File: config.mk
export PLATFORM = asap7
export DESIGN_NAME = ls_mem_unit
export DESIGN_NICKNAME = d
export VERILOG_FILES = /design/src/rtl/ls_mem_unit.sv
export SDC_FILE = /design/constraint.sdc
export NUM_CORES = 1
export LEC_CHECK = 0
export ABC_AREA = 1
export BUFFER_PORTS_ARGS = -buffer_cell BUFx2_ASAP7_75t_R
export CAP_MARGIN = 20
export CORE_AREA = 1.5 1.5 16.7 16.9
export CORNER = WC
export CTS_CLUSTER_DIAMETER = 5
export DETAILED_ROUTE_END_ITERATION = 12
export DIE_AREA = 0 0 18.2 18.4
export GPL_ROUTABILITY_DRIVEN = 0
export PLACE_DENSITY = 0.91
export RECOVER_POWER = 50
export REMOVE_ABC_BUFFERS = 1
export SLEW_MARGIN = 30
export SYNTH_ARGS = -nofsm -noshare
export SYNTH_HDL_FRONTEND = slang
export SYNTH_SLANG_ARGS = --single-unit
File: constraint.sdc
# times in ps, capacitances in fF
create_clock -name clk -period 1890 [get_ports clk]
set_input_delay 378 -clock clk [delete_from_list [all_inputs] [get_ports clk]]
set_output_delay 378 -clock clk [all_outputs]
set_load 2 [all_outputs]
File: src/rtl/ls_mem_unit.sv
// ls_mem_unit: byte-serial load/store responder between the LS execute stage
// and the 8-bit unified RAM port. Loads are assembled little-endian and
// sign/zero-extended before a one-cycle writeback strobe; stores complete
// silently. Optional feature macro: LS_MISALIGN_TRAP_EN adds a `misalign`
// output and rejects misaligned half/word requests without touching memory.
module ls_mem_unit #(
    parameter int ADDR_W = 32
) (
    input  logic              clk,
    input  logic              rst_n,
    input  logic              req_valid,
    output logic              req_ready,
    input  logic [3:0]        req_op,
    input  logic [31:0]       req_addr,
    input  logic [31:0]       req_data,
    input  logic [4:0]        req_target,
    input  logic              flush,
    output logic [ADDR_W-1:0] mem_a,
    output logic              mem_wr,
    output logic [7:0]        mem_dout,
    input  logic [7:0]        mem_din,
    output logic              wb_en,
    output logic [4:0]        wb_target,
`ifdef LS_MISALIGN_TRAP_EN
    output logic              misalign,
`endif
    output logic [31:0]       wb_data
);

    typedef enum logic [2:0] {
        S_IDLE,
        S_ACCESS,
        S_LAST,
        S_WB,
        S_TRAP
    } state_e;

    state_e            state_q, state_d;
    logic [3:0]        op_q, op_d;
    logic [ADDR_W-1:0] addr_q, addr_d;
    logic [31:0]       data_q, data_d;
    logic [4:0]        target_q, target_d;
    logic [1:0]        cnt_q, cnt_d;
    logic [31:0]       asm_q, asm_d;
    logic [ADDR_W-1:0] mem_a_q, mem_a_d;
    logic              mem_wr_q, mem_wr_d;
    logic [7:0]        mem_dout_q, mem_dout_d;
    logic              wb_en_q, wb_en_d;
    logic [4:0]        wb_target_q, wb_target_d;
    logic [31:0]       wb_data_q, wb_data_d;
`ifdef LS_MISALIGN_TRAP_EN
    logic              misalign_q, misalign_d;
`endif

    logic        req_trap;
    logic [1:0]  last_idx;
    logic [1:0]  cnt_p1;
    logic [1:0]  cnt_m1;
    logic [31:0] asm_full;
    logic [31:0] ext_val;

`ifdef LS_MISALIGN_TRAP_EN
    // Half on an odd address, or word (size 10/11) not on a 4-byte boundary.
    assign req_trap = ((req_op[1:0] == 2'b01) && req_addr[0]) ||
                      (req_op[1] && (req_addr[1:0] != 2'b00));
`else
    assign req_trap = 1'b0;
`endif

    // Index of the final byte: 0, 1 or 3 (reserved size behaves as a word).
    assign last_idx = (op_q[1:0] == 2'b00) ? 2'd0 :
                      (op_q[1:0] == 2'b01) ? 2'd1 : 2'd3;
    assign cnt_p1   = cnt_q + 2'd1;
    assign cnt_m1   = cnt_q - 2'd1;

    // Final load byte arrives in LAST; merge it and extend from bit 8N-1.
    always_comb begin
        asm_full = asm_q;
        asm_full[{last_idx, 3'b000} +: 8] = mem_din;
        case (op_q[1:0])
            2'b00:   ext_val = op_q[2] ? {24'h0, asm_full[7:0]}
                                       : {{24{asm_full[7]}}, asm_full[7:0]};
            2'b01:   ext_val = op_q[2] ? {16'h0, asm_full[15:0]}
                                       : {{16{asm_full[15]}}, asm_full[15:0]};
            default: ext_val = asm_full;
        endcase
    end

    // Next-state and registered-output logic for the access sequencer.
    always_comb begin
        // NOTE: every _d gets its hold/default value first so no path leaves a
        // variable unassigned, which would otherwise infer a latch.
        state_d     = state_q;
        op_d        = op_q;
        addr_d      = addr_q;
        data_d      = data_q;
        target_d    = target_q;
        cnt_d       = cnt_q;
        asm_d       = asm_q;
        mem_a_d     = mem_a_q;
        mem_wr_d    = 1'b0;
        mem_dout_d  = mem_dout_q;
        wb_en_d     = 1'b0;
        wb_target_d = wb_target_q;
        wb_data_d   = wb_data_q;
`ifdef LS_MISALIGN_TRAP_EN
        misalign_d  = 1'b0;
`endif
        case (state_q)
            S_IDLE: begin
                if (req_valid) begin
                    op_d     = req_op;
                    addr_d   = req_addr[ADDR_W-1:0];
                    data_d   = req_data;
                    target_d = req_target;
                    cnt_d    = 2'd0;
                    if (req_trap) begin
`ifdef LS_MISALIGN_TRAP_EN
                        misalign_d = 1'b1;
`endif
                        state_d = S_TRAP;
                    end else begin
                        // Present byte 0 in the first ACCESS cycle.
                        state_d  = S_ACCESS;
                        mem_a_d  = req_addr[ADDR_W-1:0];
                        mem_wr_d = req_op[3];
                        if (req_op[3]) begin
                            mem_dout_d = req_data[7:0];
                        end
                    end
                end
            end
            S_ACCESS: begin
                // Read data lags its address by one cycle.
                if (!op_q[3] && (cnt_q != 2'd0)) begin
                    asm_d[{cnt_m1, 3'b000} +: 8] = mem_din;
                end
                if (cnt_q == last_idx) begin
                    state_d = op_q[3] ? S_IDLE : S_LAST;
                end else begin
                    cnt_d    = cnt_p1;
                    mem_a_d  = addr_q + ADDR_W'(cnt_p1);
                    mem_wr_d = op_q[3];
                    if (op_q[3]) begin
                        mem_dout_d = data_q[{cnt_p1, 3'b000} +: 8];
                    end
                end
                // Stores always run to completion; only loads can be dropped.
                if (flush && !op_q[3]) begin
                    state_d = S_IDLE;
                end
            end
            S_LAST: begin
                asm_d = asm_full;
                if (flush) begin
                    state_d = S_IDLE;
                end else begin
                    state_d     = S_WB;
                    wb_en_d     = 1'b1;
                    wb_target_d = target_q;
                    wb_data_d   = ext_val;
                end
            end
            S_WB:    state_d = S_IDLE;
            S_TRAP:  state_d = S_IDLE;
            default: state_d = S_IDLE;
        endcase
    end

    // State and output registers with asynchronous reset.
    always_ff @(posedge clk or negedge rst_n) begin
        // NOTE: sequential state uses non-blocking assignments so every
        // register samples its pre-edge value regardless of statement order.
        if (!rst_n) begin
            state_q     <= S_IDLE;
            op_q        <= '0;
            addr_q      <= '0;
            data_q      <= '0;
            target_q    <= '0;
            cnt_q       <= '0;
            asm_q       <= '0;
            mem_a_q     <= '0;
            mem_wr_q    <= 1'b0;
            mem_dout_q  <= '0;
            wb_en_q     <= 1'b0;
            wb_target_q <= '0;
            wb_data_q   <= '0;
`ifdef LS_MISALIGN_TRAP_EN
            misalign_q  <= 1'b0;
`endif
        end else begin
            state_q     <= state_d;
            op_q        <= op_d;
            addr_q      <= addr_d;
            data_q      <= data_d;
            target_q    <= target_d;
            cnt_q       <= cnt_d;
            asm_q       <= asm_d;
            mem_a_q     <= mem_a_d;
            mem_wr_q    <= mem_wr_d;
            mem_dout_q  <= mem_dout_d;
            wb_en_q     <= wb_en_d;
            wb_target_q <= wb_target_d;
            wb_data_q   <= wb_data_d;
`ifdef LS_MISALIGN_TRAP_EN
            misalign_q  <= misalign_d;
`endif
        end
    end

    assign req_ready = (state_q == S_IDLE);
    assign mem_a     = mem_a_q;
    assign mem_wr    = mem_wr_q;
    assign mem_dout  = mem_dout_q;
    assign wb_en     = wb_en_q;
    assign wb_target = wb_target_q;
    assign wb_data   = wb_data_q;
`ifdef LS_MISALIGN_TRAP_EN
    assign misalign  = misalign_q;
`endif

endmodule

## After elaboration in Yosys (flattened, before gate mapping)

Index checks and enable logic that the tools add are counted.

- Latch bits: 0
- Memories kept: 0
- Memory bits (read-only): 0
- Input port bits: 85
- Word-level logic and storage cells: 79
- Memory bits (writable): 0
- Bits in registers: 189
- Output and inout bits: 80

- Bitwise gates (word level): 1
- Reduce and logical (&&, ||, !) cells: 14
- Divide/modulo/power cells: 0
- Shift operators: 5
- Multiply operators: 0
- Mux-type cells: 31
- Add/subtract/negate cells: 5
- Eq/ne operators: 10
- Magnitude comparators: 0

Operators with widths:

| operator | count |
|---|---|
| $pmux 32 s2 | 3 |
| $mux 32 | 5 |
| $bwmux 32 | 2 |
| $shift 8x7->32 const A | 2 |
| $shiftx 8x7->32 | 2 |
| $add 32x2->32 | 1 |
| $mux 8 | 4 |
| $shiftx 32x6->8 | 1 |
| $pmux 8 s2 | 1 |
| $neg 5->7 | 2 |
| $mux 2 | 6 |
| $mux 3 | 3 |
| $pmux 3 s3 | 1 |
| $ne 2x2->1 const B | 4 |
| $reduce_and 2->1 | 4 |
| $reduce_bool 2->1 | 3 |
| $reduce_and 5->1 | 1 |
| $mux 1 | 4 |
| $pmux 2 s2 | 1 |
| $eq 3x1->1 const B | 1 |
| $eq 3x2->1 const B | 1 |
| $logic_not 3->1 | 1 |
| $ne 3x3->1 const B | 1 |
| $reduce_and 3->1 | 1 |
| other kinds (10) | 11 |

## Longest topological paths before layout

Gate-level depths: netlist (run 1).

- Depth in word-level cells: 8
- Gate-level depth with buffers: 14
- Gate-level depth less buffers: 14

## Worst setup path after synthesis (run 1)

OpenSTA, ideal clock, no wires.

- Path kind: reg2reg
- Start point: reg cnt_q[0]
- End point: reg mem_a_q[15], in the netlist mem_a[15]
- Data required time: 1850.7 ps
- Stages on the path, launching flop included: 14
- Period minus slack after synthesis: 686.7 ps
- Buffers on the path: 0
- Setup slack: 1203.3 ps
- Arrival time: 647.4 ps
- Setup time: 39.3 ps
- Cell sequence: DFFASRHQNx1 INVx1 NAND2x1 INVx1 NOR2x2 FAx1 INVx1 NOR3x1 NAND2x1 NOR2x1 NAND2x1 XOR2x2 NAND2x1 AOI22x1

- Cells in the longest elaborated chain, start to end: 4
- Elaborated cells on any way between the ends: 7
- Classes of those cells: add/sub: 2; eq/ne: 2; mux: 2; reduce/logical: 1

Ends and longest elaborated chain:

| what | line | text |
|---|---|---|
| from (decl) | 43 | `logic [1:0] cnt_q, cnt_d;` |
| from (signal assigned) | 197 | `cnt_q <= cnt_d;` |
| $add 2x1->2 | 73 | `assign cnt_p1 = cnt_q + 2'd1;` |
| $add 32x2->32 | 142 | `mem_a_d = addr_q + ADDR_W'(cnt_p1);` |
| $mux 32 | 138 | `if (cnt_q == last_idx) begin` |
| $pmux 32 s2 | 109 | `case (state_q)` |
| to (signal assigned) | 199 | `mem_a_q <= mem_a_d;` |
| to (decl) | 45 | `logic [ADDR_W-1:0] mem_a_q, mem_a_d;` |

Parallel ways exist; a longest one is shown, timed or not. The select of a mux whose other input is x is not followed.
A chain may end at the register's enable or synchronous reset.

## Final worst setup path (run 1)

Same ends and word-level chain as after synthesis.

==> results of run 1 <==
-- synthesized netlist by cell type --
cell type,number
AND3x1,17
OA21x2,47
XOR2x1,1
NOR2x1,155
OR3x1,22
AND4x1,6
XNOR2x2,3
BUFx3,3
FAx1,1
INVx1,145
NOR2x2,4
XOR2x2,6
NAND3x1,7
BUFx2,46
OR2x2,2
AO21x1,118
AO32x1,1
NAND2x2,2
TIEHIx1,1
OAI22x1,4
NAND2x1,52
BUFx12f,2
NOR3x1,11
INVx3,1
OAI21x1,43
OA22x2,3
BUFx6f,2
INVx2,1
AOI21x1,37
AO22x1,3
OA211x2,2
AOI22x1,34
AOI211x1,5
AND2x2,25
DFFASRHQNx1,180
AO221x1,13
AND2x4,1
-- metal layers --
layer / wire [um] / global-route usage [%] / vias up
M5: 121 / 3.10 / 0
M1: - / - / 3754
M6: 0 / 0 / 0
M2: 987 / 25.1 / 5493
M7: 0 / 0 / -
M3: 1490 / 21.8 / 810
M4: 400 / 3.11 / 129
-- final cells by class --
type | count | share of cell area, %
flip-flops and latches | 180 | 40.1
multi-input cells | 625 | 37.6
repair buffers | 181 | 8.26
tie cells | 180 | 4.63
inverters | 147 | 3.85
clock buffers | 17 | 1.98
well taps | 112 | 1.92
clock inverters | 15 | 1.62
-- flip-flops by register name, indices dropped and copies added (netlist names), 4 cells and up --
register / count
wb_target: 5
wb_data: 32
mem_dout: 8
mem_a: 32
data_q: 32
target_q: 5
asm_q: 24
addr_q: 32
op_q: 4
-- per-stage QoR --
stage	cell area, um2	std cells
detailed placement	164	1421
CTS	170	1453
global placement	163	1417
finish	170	1457
floorplan	147	1132
global route	170	1457
-- power by group through the flow --
stage | logic (uW) | registers, uW | clock network [uW]
finish | 264 | 191 | 71.3
global route | 278 | 193 | 74.4
CTS | 264 | 190 | 71.8
detailed placement | 262 | 192 | 0
global placement | 255 | 191 | 0
floorplan | 220 | 188 | 0
-- cells by family (layout without fill, tap and decap cells) --
family	after synthesis	in the layout	synth area share, %
AO/OA/AOI/OAI	310	310	23.7
AND/OR/NAND/NOR	304	304	19.8
buffers and inverters	200	360	7.61
flip-flops	180	180	47.6
XOR/XNOR	10	10	1.13
adder cells (fa/ha/maj)	1	1	0.142
other	1	180	0.0305
-- worst max path at each step --
stage                          endpoint  cells after the start
2_1_floorplan   mem_dout[1]$_DFFE_PN0P_                      6
3_3_place_gp   wb_target[0]$_DFFE_PN0P_                      8
3_5_place_dp      mem_a[15]$_DFFE_PN0P_                     13
4_1_cts           mem_a[15]$_DFFE_PN0P_                     13
5_1_grt           mem_a[15]$_DFFE_PN0P_                     13
6_report          mem_a[15]$_DFFE_PN0P_                     13
-- cells in the final DEF, fill, tap and decap left out, drive strengths merged --
| cell | Yosys | final |
|---|---|---|
| BUF | 53 | 198 |
| DFFASRHQN | 180 | 180 |
| TIEHI | 1 | 180 |
| NOR2 | 159 | 159 |
| INV | 147 | 157 |
| AO21 | 118 | 118 |
| NAND2 | 54 | 54 |
| OA21 | 47 | 47 |
| OAI21 | 43 | 43 |
| AOI21 | 37 | 37 |
| AOI22 | 34 | 34 |
| AND2 | 26 | 26 |
| OR3 | 22 | 22 |
| AND3 | 17 | 17 |
| AO221 | 13 | 13 |
| NOR3 | 11 | 11 |
| NAND3 | 7 | 7 |
| XOR2 | 7 | 7 |
| AND4 | 6 | 6 |
| AOI211 | 5 | 5 |
| CKINVDC | 0 | 5 |
| OAI22 | 4 | 4 |
| XNOR2 | 3 | 3 |
| AO22 | 3 | 3 |
| OA22 | 3 | 3 |
| OR2 | 2 | 2 |
| OA211 | 2 | 2 |
| AO32 | 1 | 1 |
| FA | 1 | 1 |
==> reports/qor.txt, run 1 <==
Hold crit path type -> register to register
Achievable Freq -> 1100 MHz
Cts hold-fix bufs -> 0
Ys Warns -> 1
PortBufs -> 164
Max_slew headroom -> -70.9%
Crit. End Element -> register
LEAKAGE -> 1.49 uW
Worst Path Buf+Inv -> 3
Top Ports -> 165
Violated checks -> slew limit
First-pass GRT wire length -> 4.76 mm
Fin util -> 74.2%
Status -> finished, violations left
TritonCTS clock tree -> built
DRC -> 0
Distinct cell type count after synthesis -> 37
Chip height -> 18.4 um
Sequential Power Share -> 36.2%
Worst EP required -> 1976 ps
Vias per inst -> 6.99
Setup violators final -> 0
RSZ-0062 raised after global routing -> no
Clk pwr share -> 13.6%
DRT antenna net count -> 0
Root buffer cell -> BUFx4
Site Rows -> 56
Cells on worst reg2reg path -> 13
Share of layout cells above drive strength 1 -> 23.0%
GRT Total Usage -> 10.8%
Hold path depth -> 1
Post-synthesis sequential area ratio -> 47.6%
GR Overflow Total -> 0
Reg2reg setup slack -> 982 ps
Num CTS Buffers -> 17
Startpoint class of the critical path -> register
DRT iter0 DRCs -> 206
Storage element area -> 68.2 um2
PwrDens -> 3090 mW/mm2
Worst setup startpoint -> cnt_q[0]$_DFFE_PN0P_
Internal Power -> 303 uW
Vias -> 10200
Top post-synthesis cells by area -> DFFASRHQNx1 (48%), NOR2x1 (9.5%), AO21x1 (7.2%)
Vias in the first global route -> 9482
Hold Startpoint -> asm_q[15]$_DFFE_PN0P_
ANT cells -> 0
Critical Path Max Stage Delay -> 126 ps
Syn_area_per_cell -> 0.142 um2
Combinational group share of total power -> 50.2%
Slowest cell on crit path -> DFFASRHQNx1
Worst skew pair latency -> 127 ps
Worst-case clock buffer depth -> 2
CTS H-Tree Depth -> 4
Crit Path Max Fanout -> 14
Syn-to-layout area delta -> 18.7%
Final Max Slew Viols -> 197
Tmin final -> 908 ps
Fin Hold WS -> 80.2 ps
Slew of the pin with the lowest slew margin -> 547 ps
Maximum VDD drop -> 1140 uV
DP HPWL -> 2.20 mm
CTS clk-pin slew, worst paths -> 27 ps
Largest net degree at the start of global routing -> 81
Synth Cell Area -> 143 um2
Post_cts resized -> 0
Delay-heaviest family, CP -> simple AND/OR/NAND/NOR gates
Sw power -> 221 uW
Crit path cell chain -> INVx1 -> NAND2x1 -> INVx1 -> NOR2x2 -> FAx1 -> INVx1 -> NOR3x1 -> NAND2x1 -> NOR2x1 -> NAND2x1 -> XOR2x2 -> NAND2x1 -> AOI22x1
Max-Cap Viols -> 0
Initial Util -> 62.5%
#FFs+latches synth -> 180
Crit-path most repeated cell -> NAND2x1
Clk sinks -> 180
Fillers -> 1040
First drt pass iteration count -> 4
Synth area leader -> DFFASRHQNx1
Final wirelength -> 3.00 mm
Setup Fix Bufs, Post-CTS -> 0
Cells after Synth -> 1006
Drt wl/cell -> 2.06 um
Crit Path Class -> register to register
Area of the multi-input gates -> 64.0 um2
Core Box Area -> 229 um2
DP Worst Slack -> 1004 ps
Hold Vio Cnt, Final -> 0
Setup WS post-layout -> 982 ps
Reg2reg start -> cnt_q[0]$_DFFE_PN0P_
Total power -> 526 uW
Die width -> 18.2 um
Worst Hold End -> asm_q[15]$_DFFE_PN0P_
Clock Skews -> 8.28 ps
Reg-to-Reg End -> mem_a[15]$_DFFE_PN0P_
Die area -> 335 um2
Final nets -> 1418
Net Sw Frac -> 42.1%
Synth top area share -> 47.6%
Setup TNS -> 0 ps
Tcrit/Tclk final -> 48.1%
Arr. time, crit path -> 995 ps
(Power assumes the default switching activity.)
==> inputs of run 2 (changes only) <==
--- a/config.mk
+++ b/config.mk
@@ -5,16 +5,16 @@
 export SDC_FILE = /design/constraint.sdc
 export NUM_CORES = 1
 export LEC_CHECK = 0
-export ABC_AREA = 1
+export ABC_AREA = 0
 export BUFFER_PORTS_ARGS = -buffer_cell BUFx2_ASAP7_75t_R
 export CAP_MARGIN = 20
-export CORE_AREA = 1.5 1.5 16.7 16.9
+export CORE_AREA = 1.5 1.5 17.9 18.1
 export CORNER = WC
 export CTS_CLUSTER_DIAMETER = 5
 export DETAILED_ROUTE_END_ITERATION = 12
-export DIE_AREA = 0 0 18.2 18.4
+export DIE_AREA = 0 0 19.4 19.6
 export GPL_ROUTABILITY_DRIVEN = 0
-export PLACE_DENSITY = 0.91
+export PLACE_DENSITY = 0.81
 export RECOVER_POWER = 50
 export REMOVE_ABC_BUFFERS = 1
 export SLEW_MARGIN = 30
==> constraint.sdc (replaced) <==
# times in ps, capacitances in fF
create_clock -name clk -period 751 [get_ports clk]
set_input_delay 150.2 -clock clk [delete_from_list [all_inputs] [get_ports clk]]
set_output_delay 150.2 -clock clk [all_outputs]
set_load 2 [all_outputs]
==> reports/qor.txt, run 2 <==
Status -> finished, violations left (unchanged)
Violated checks -> slew limit (unchanged)
Tcrit/Tclk final -> 89.1% (was 48.1%)
Crit Path Max Fanout -> 15 (was 14)
DRT iter0 DRCs -> 333 (was 206)
Post-synthesis sequential area ratio -> 49.7% (was 47.6%)
CTS clk-pin slew, worst paths -> 28 ps (was 27 ps)
Vias -> 10000 (was 10200)
Fin util -> 61.1% (was 74.2%)
Final nets -> 1351 (was 1418)
TritonCTS clock tree -> built (unchanged)
Post_cts resized -> 0 (unchanged)
Critical Path Max Stage Delay -> 144 ps (was 126 ps)
Cts hold-fix bufs -> 0 (unchanged)
Sequential Power Share -> 37.4% (was 36.2%)
Clk sinks -> 180 (unchanged)
Achievable Freq -> 1490 MHz (was 1100 MHz)
Clock Skews -> 9.56 ps (was 8.28 ps)
Initial Util -> 51.0% (was 62.5%)
Arr. time, crit path -> 760 ps (was 995 ps)
Vias in the first global route -> 8785 (was 9482)
Routed wl M3 -> 1.42 mm (was 1.49 mm)
Top Ports -> 165 (unchanged)
Sw power -> 501 uW (was 221 uW)
Crit-path most repeated cell -> XNOR2x2 (was NAND2x1)
Synth top area share -> 49.7% (was 47.6%)
Final Max Slew Viols -> 66 (was 197)
Die area -> 380 um2 (was 335 um2)
Setup TNS -> 0 ps (unchanged)
Crit Path Class -> register to register (unchanged)
PortBufs -> 164 (unchanged)
Combinational group share of total power -> 48.4% (was 50.2%)
Startpoint class of the critical path -> register (unchanged)
Die width -> 19.4 um (was 18.2 um)
Setup violators final -> 0 (unchanged)
Synth area leader -> DFFASRHQNx1 (unchanged)
Vias per inst -> 7.17 (was 6.99)
Hold crit path type -> input port to register (was register to register)
First drt pass iteration count -> 4 (unchanged)
Site Rows -> 61 (was 56)
Num CTS Buffers -> 17 (unchanged)
#FFs+latches synth -> 180 (unchanged)
Worst skew pair latency -> 129 ps (was 127 ps)
ANT cells -> 0 (unchanged)
Clk pwr share -> 14.2% (was 13.6%)
Chip height -> 19.6 um (was 18.4 um)
Largest net degree at the start of global routing -> 91 (was 81)
Delay-heaviest family, CP -> simple AND/OR/NAND/NOR gates (unchanged)
Share of layout cells above drive strength 1 -> 27.6% (was 23.0%)
DRC -> 0 (unchanged)
Top post-synthesis cells by area -> DFFASRHQNx1 (50%), AO21x1 (7.5%), NOR2x1 (5.7%) (was DFFASRHQNx1 (48%), NOR2x1 (9.5%), AO21x1 (7.2%))
First-pass GRT wire length -> 4.67 mm (was 4.76 mm)
PwrDens -> 7800 mW/mm2 (was 3090 mW/mm2)
Ys Warns -> 1 (unchanged)
Distinct cell type count after synthesis -> 36 (was 37)
Maximum VDD drop -> 3390 uV (was 1140 uV)
Syn_area_per_cell -> 0.147 um2 (was 0.142 um2)
Crit path cell chain -> XNOR2x2 -> FAx1 -> INVx1 -> OR5x1 -> BUFx2 -> XNOR2x2 -> OA211x2 -> AOI21x1 (was INVx1 -> NAND2x1 -> INVx1 -> NOR2x2 -> FAx1 -> INVx1 -> NOR3x1 -> NAND2x1 -> NOR2x1 -> NAND2x1 -> XOR2x2 -> NAND2x1 -> AOI22x1)
Worst Path Buf+Inv -> 2 (was 3)
Most common cell after layout, fill and taps aside -> BUFx2
Internal Power -> 782 uW (was 303 uW)
Worst EP required -> 842 ps (was 1976 ps)
Slowest cell on crit path -> OR5x1 (was DFFASRHQNx1)
Slew of the pin with the lowest slew margin -> 484 ps (was 547 ps)
GRT Total Usage -> 9.33% (was 10.8%)
Core Box Area -> 269 um2 (was 229 um2)
M4 routed WL -> 406 um (was 400 um)
Setup Fix Bufs, Post-CTS -> 0 (unchanged)
Synth Flop Type -> DFFASRHQNx1 (unchanged)
Root buffer cell -> BUFx4 (unchanged)
GR Overflow Total -> 0 (unchanged)
Hold Vio Cnt, Final -> 0 (unchanged)
Tmin final -> 669 ps (was 908 ps)
Worst-case clock buffer depth -> 2 (unchanged)
LEAKAGE -> 1.41 uW (was 1.49 uW)
DP HPWL -> 2.21 mm (was 2.20 mm)
Drt wl/cell -> 2.15 um (was 2.06 um)
Max_slew headroom -> -51.4% (was -70.9%)
Post-synth top cells -> DFFASRHQNx1 (180), INVx1 (126), AO21x1 (118) (was DFFASRHQNx1 (180), NOR2x1 (155), INVx1 (145))
Fraction of registers with async set/reset -> 100% (unchanged)
Most frequent cells in the layout -> BUFx2 (188), DFFASRHQNx1 (180), TIEHIx1 (180), INVx1 (126), AO21x1 (118) (was DFFASRHQNx1 (180), TIEHIx1 (180), BUFx2 (174), NOR2x1 (155), INVx1 (143))
Crit. End Element -> register (unchanged)
Synth Cell Area -> 137 um2 (was 143 um2)
Cells after Synth -> 937 (was 1006)
DRT antenna net count -> 0 (unchanged)
Max-Cap Viols -> 0 (unchanged)
CTS H-Tree Depth -> 4 (unchanged)
Syn-to-layout area delta -> 19.9% (was 18.7%)
Most numerous cell in the Yosys netlist -> DFFASRHQNx1 (unchanged)
Final wirelength -> 3.01 mm (was 3.00 mm)
M2 WL -> 1.09 mm (was 987 um)
RSZ-0062 raised after global routing -> no (unchanged)
Net Sw Frac -> 39.0% (was 42.1%)
-- run 2: final cells by class --
cell class                 instances  area [um2]
clock buffer                      22        4.07
inverter                         126        5.51
tie                              180        7.87
timing repair buffer             198        15.3
fill                            1369         105
sequential                       180        68.2
tap                              122        3.56
multi-input combinational        562        58.5
clock inverter                    10        1.71
-- run 2: routing by layer --
metal  track usage (%)  part of all wire, %  up-vias
M4                3.35                   13      103
M5                2.62                  3.3        0
M3                17.5                   47      799
M7                   0                    0        -
M2                22.6                   36     5489
M6                   0                    0        0
M1                   -                    -     3642
-- run 2: cell families (layout without fill, tap and decap cells) --
kind of cell	Yosys count	count (layout)	share of synthesized area, %
fa+ha+maj	1	1	0.149
flops	180	180	49.7
xor+xnor	18	18	2.10
compound gates	276	276	22.5
other cells	1	180	0.0318
buf+inv	194	356	7.76
simple gates	267	267	17.8
-- run 2: worst paths after layout --
path / slack, ps / startpoint / endpoint / cells after the start
max in group asynchronous: 233 / rst_n / wb_target[2]$_DFFE_PN0P_ / 3
min in group asynchronous: 105 / rst_n / wb_target[1]$_DFFE_PN0P_ / 1
min reg2reg: 84 / wb_data[14]$_DFFE_PN0P_ / wb_data[14]$_DFFE_PN0P_ / 1
max: 82 / cnt_q[0]$_DFFE_PN0P_ / mem_a[6]$_DFFE_PN0P_ / 8
max reg2reg: 82 / cnt_q[0]$_DFFE_PN0P_ / mem_a[6]$_DFFE_PN0P_ / 8
min: 37 / flush / state_q[1]$_DFFE_PN0P_ / 2
-- run 2: power groups by stage --
stage	sequential, uW	combinational (uW)	clock (uW)
after floorplan	478	507	0
after global placement	482	600	0
after detailed placement	484	620	0
after CTS	480	622	184
after global routing	488	653	191
final	480	621	183
-- run 2: per-stage QoR --
stage                     setup slack (ps)  total power [uW]  instances  hold WS [ps]  cell area, um2
after detailed placement              89.3              1100       1362          84.1             159
after floorplan                      -1185               985       1048          80.3             140
after CTS                             81.9              1290       1394          32.8             165
final                                 81.7              1280       1400          37.0             165
after global placement                 101              1080       1355          83.0             157
after global routing                  56.3              1330       1400          30.7             165
==> inputs of run 3 (changes only) <==
--- a/config.mk
+++ b/config.mk
@@ -8,13 +8,13 @@
 export ABC_AREA = 0
 export BUFFER_PORTS_ARGS = -buffer_cell BUFx2_ASAP7_75t_R
 export CAP_MARGIN = 20
-export CORE_AREA = 1.5 1.5 17.9 18.1
+export CORE_AREA = 1.5 1.5 23.1 23.3
 export CORNER = WC
 export CTS_CLUSTER_DIAMETER = 5
 export DETAILED_ROUTE_END_ITERATION = 12
-export DIE_AREA = 0 0 19.4 19.6
+export DIE_AREA = 0 0 24.6 24.8
 export GPL_ROUTABILITY_DRIVEN = 0
-export PLACE_DENSITY = 0.81
+export PLACE_DENSITY = 0.55
 export RECOVER_POWER = 50
 export REMOVE_ABC_BUFFERS = 1
 export SLEW_MARGIN = 30
==> reports/qor.txt, run 3 (same netlist as run 2, synthesis figures left out) <==
Status -> finished, violations left (unchanged)
Violated checks -> slew limit (unchanged)
Chip height -> 24.8 um (was 19.6 um)
GRT Total Usage -> 6.84% (was 9.33%)
TritonCTS clock tree -> built (unchanged)
Worst EP required -> 835 ps (was 842 ps)
Final Cell Area -> 167 um2 (was 165 um2)
Reg2reg setup slack -> 82 ps (about the same)
Slowest cell on crit path -> OR5x1 (unchanged)
Final nets -> 1346 (was 1351)
Drt wl/cell -> 2.39 um (was 2.15 um)
RSZ-0062 raised after global routing -> no (unchanged)
PwrDens -> 8010 mW/mm2 (was 7800 mW/mm2)
M4 routed WL -> 303 um (was 406 um)
Most common cell after layout, fill and taps aside -> BUFx2 (unchanged)
Die area -> 610 um2 (was 380 um2)
Worst-case clock buffer depth -> 2 (unchanged)
Vias in the first global route -> 9009 (was 8785)
Crit path cell chain -> XNOR2x2 -> FAx1 -> INVx1 -> OR5x1 -> BUFx2 -> OR3x1 -> XOR2x2 -> AO21x1 (was XNOR2x2 -> FAx1 -> INVx1 -> OR5x1 -> BUFx2 -> XNOR2x2 -> OA211x2 -> AOI21x1)
Cts hold-fix bufs -> 0 (unchanged)
DP HPWL -> 2.44 mm (was 2.21 mm)
Maximum VDD drop -> 3330 uV (was 3390 uV)
Clock Skews -> 9.29 ps (was 9.56 ps)
Fillers -> 2248 (was 1369)
First-pass GRT wire length -> 5.21 mm (was 4.67 mm)
CTS clk-pin slew, worst paths -> 21 ps (was 28 ps)
Critical Path Max Stage Delay -> 145 ps (was 144 ps)
Crit Path Class -> register to register (unchanged)
Worst skew pair latency -> 119 ps (was 129 ps)
Post_cts resized -> 0 (unchanged)
Die width -> 24.6 um (was 19.4 um)
Share of layout cells above drive strength 1 -> 27.4% (was 27.6%)
Area of the multi-input gates -> 58.5 um2 (unchanged)
Vias per inst -> 6.89 (was 7.17)
Top Ports -> 165 (unchanged)
Routed wl M3 -> 1.52 mm (was 1.42 mm)
DRT iter0 DRCs -> 218 (was 333)
CTS H-Tree Depth -> 4 (unchanged)
Num CTS Buffers -> 17 (unchanged)
First drt pass iteration count -> 4 (unchanged)
Tcrit/Tclk final -> 89.1% (about the same)
Fin Hold WS -> 50.6 ps (was 37.0 ps)
Hold crit path type -> input port to register (unchanged)
Initial Util -> 29.5% (was 51.0%)
Final wirelength -> 3.43 mm (was 3.01 mm)
Crit. End Element -> register (unchanged)
Cell Area, Placed -> 159 um2 (about the same)
Setup violators final -> 0 (unchanged)
Max_slew headroom -> -53.2% (was -51.4%)
Hold Vio Cnt, Final -> 0 (unchanged)
Crit Path Max Fanout -> 14 (was 15)
ANT cells -> 0 (unchanged)
Root buffer cell -> BUFx8 (was BUFx4)
PortBufs -> 164 (unchanged)
Fin util -> 35.9% (was 61.1%)
Max-Cap Viols -> 0 (unchanged)
Syn-to-layout area delta -> 21.6% (was 19.9%)
Vias -> 9873 (was 10000)
Site Rows -> 80 (was 61)
DRC -> 0 (unchanged)
Startpoint class of the critical path -> register (unchanged)
Tmin final -> 669 ps (about the same)
Most frequent cells in the layout -> BUFx2 (185), DFFASRHQNx1 (180), TIEHIx1 (180), INVx1 (125), AO21x1 (118) (was BUFx2 (188), DFFASRHQNx1 (180), TIEHIx1 (180), INVx1 (126), AO21x1 (118))
LEAKAGE -> 1.44 uW (was 1.41 uW)
Arr. time, crit path -> 753 ps (was 760 ps)
Placed instance count -> 1396 (was 1362)
Setup Fix Bufs, Post-CTS -> 0 (unchanged)
Achievable Freq -> 1490 MHz (about the same)
GR Overflow Total -> 0 (unchanged)
Setup TNS -> 0 ps (unchanged)
Final Max Slew Viols -> 71 (was 66)
Core Box Area -> 465 um2 (was 269 um2)
DRT antenna net count -> 0 (unchanged)
M2 WL -> 1.47 mm (was 1.09 mm)
Cell Count, Final, Fillers Out -> 1433 (was 1400)
Storage element area -> 68.2 um2 (unchanged)
Largest net degree at the start of global routing -> 81 (was 91)
Clk sinks -> 180 (unchanged)
Slew of the pin with the lowest slew margin -> 490 ps (was 484 ps)
-- run 3: changes by cell type in the layout (fill, tap and decap cells not counted), sizes merged --
cell / before / now
INV: 133 / 135
CKINVDC: 3 / 2
BUF: 220 / 214
-- run 3: metrics by stage --
step | total power (uW) | setup slack [ps]
after detailed placement | 1110 | 90.6
after global routing | 1400 | 63.7
after global placement | 1100 | 95.8
after floorplan | 985 | -1185
after CTS | 1350 | 81.6
final | 1340 | 82.0
-- run 3: final timing paths --
check,startpoint,cells after the start,to
min in group asynchronous,rst_n,2,wb_target[1]$_DFFE_PN0P_
hold / removal,flush,2,state_q[1]$_DFFE_PN0P_
setup reg to reg,cnt_q[0]$_DFFE_PN0P_,8,mem_a[20]$_DFFE_PN0P_
setup / recovery,cnt_q[0]$_DFFE_PN0P_,8,mem_a[20]$_DFFE_PN0P_
hold reg to reg,wb_data[3]$_DFFE_PN0P_,1,wb_data[3]$_DFFE_PN0P_
max in group asynchronous,rst_n,3,data_q[16]$_DFFE_PN0P_
-- run 3: power breakdown --
group	internal [uW]	switching, uW
clock network	141	98.9
logic	298	319
registers	386	93.2
total	826	511
-- run 3: metal layers --
metal	vias to the layer above	track usage, %
M5	2	2.35
M4	106	2.92
M1	3632	-
M6	0	0
M2	5651	16.5
M7	-	0
M3	482	12.1
-- run 3: critical path: cells and delay by family, from the launching register on --
kind / cells / cell delay [ps]
DFF: 1 / 103
xor gates and xnor gates: 2 / 120
adders and majority gates: 1 / 68
buffers and inverters: 2 / 119
AOI/OAI and AO/OA: 1 / 27
and+or+nand+nor: 2 / 195
-- run 3: cell type report --
| cell class | instances | area share [%] |
|---|---|---|
| tie | 180 | 4.71 |
| timing repair buffer | 193 | 8.82 |
| inverter | 126 | 3.31 |
| clock buffer | 21 | 3.61 |
| tap | 160 | 2.79 |
| sequential | 180 | 40.8 |
| clock inverter | 11 | 0.908 |
| multi-input combinational | 562 | 35.0 |
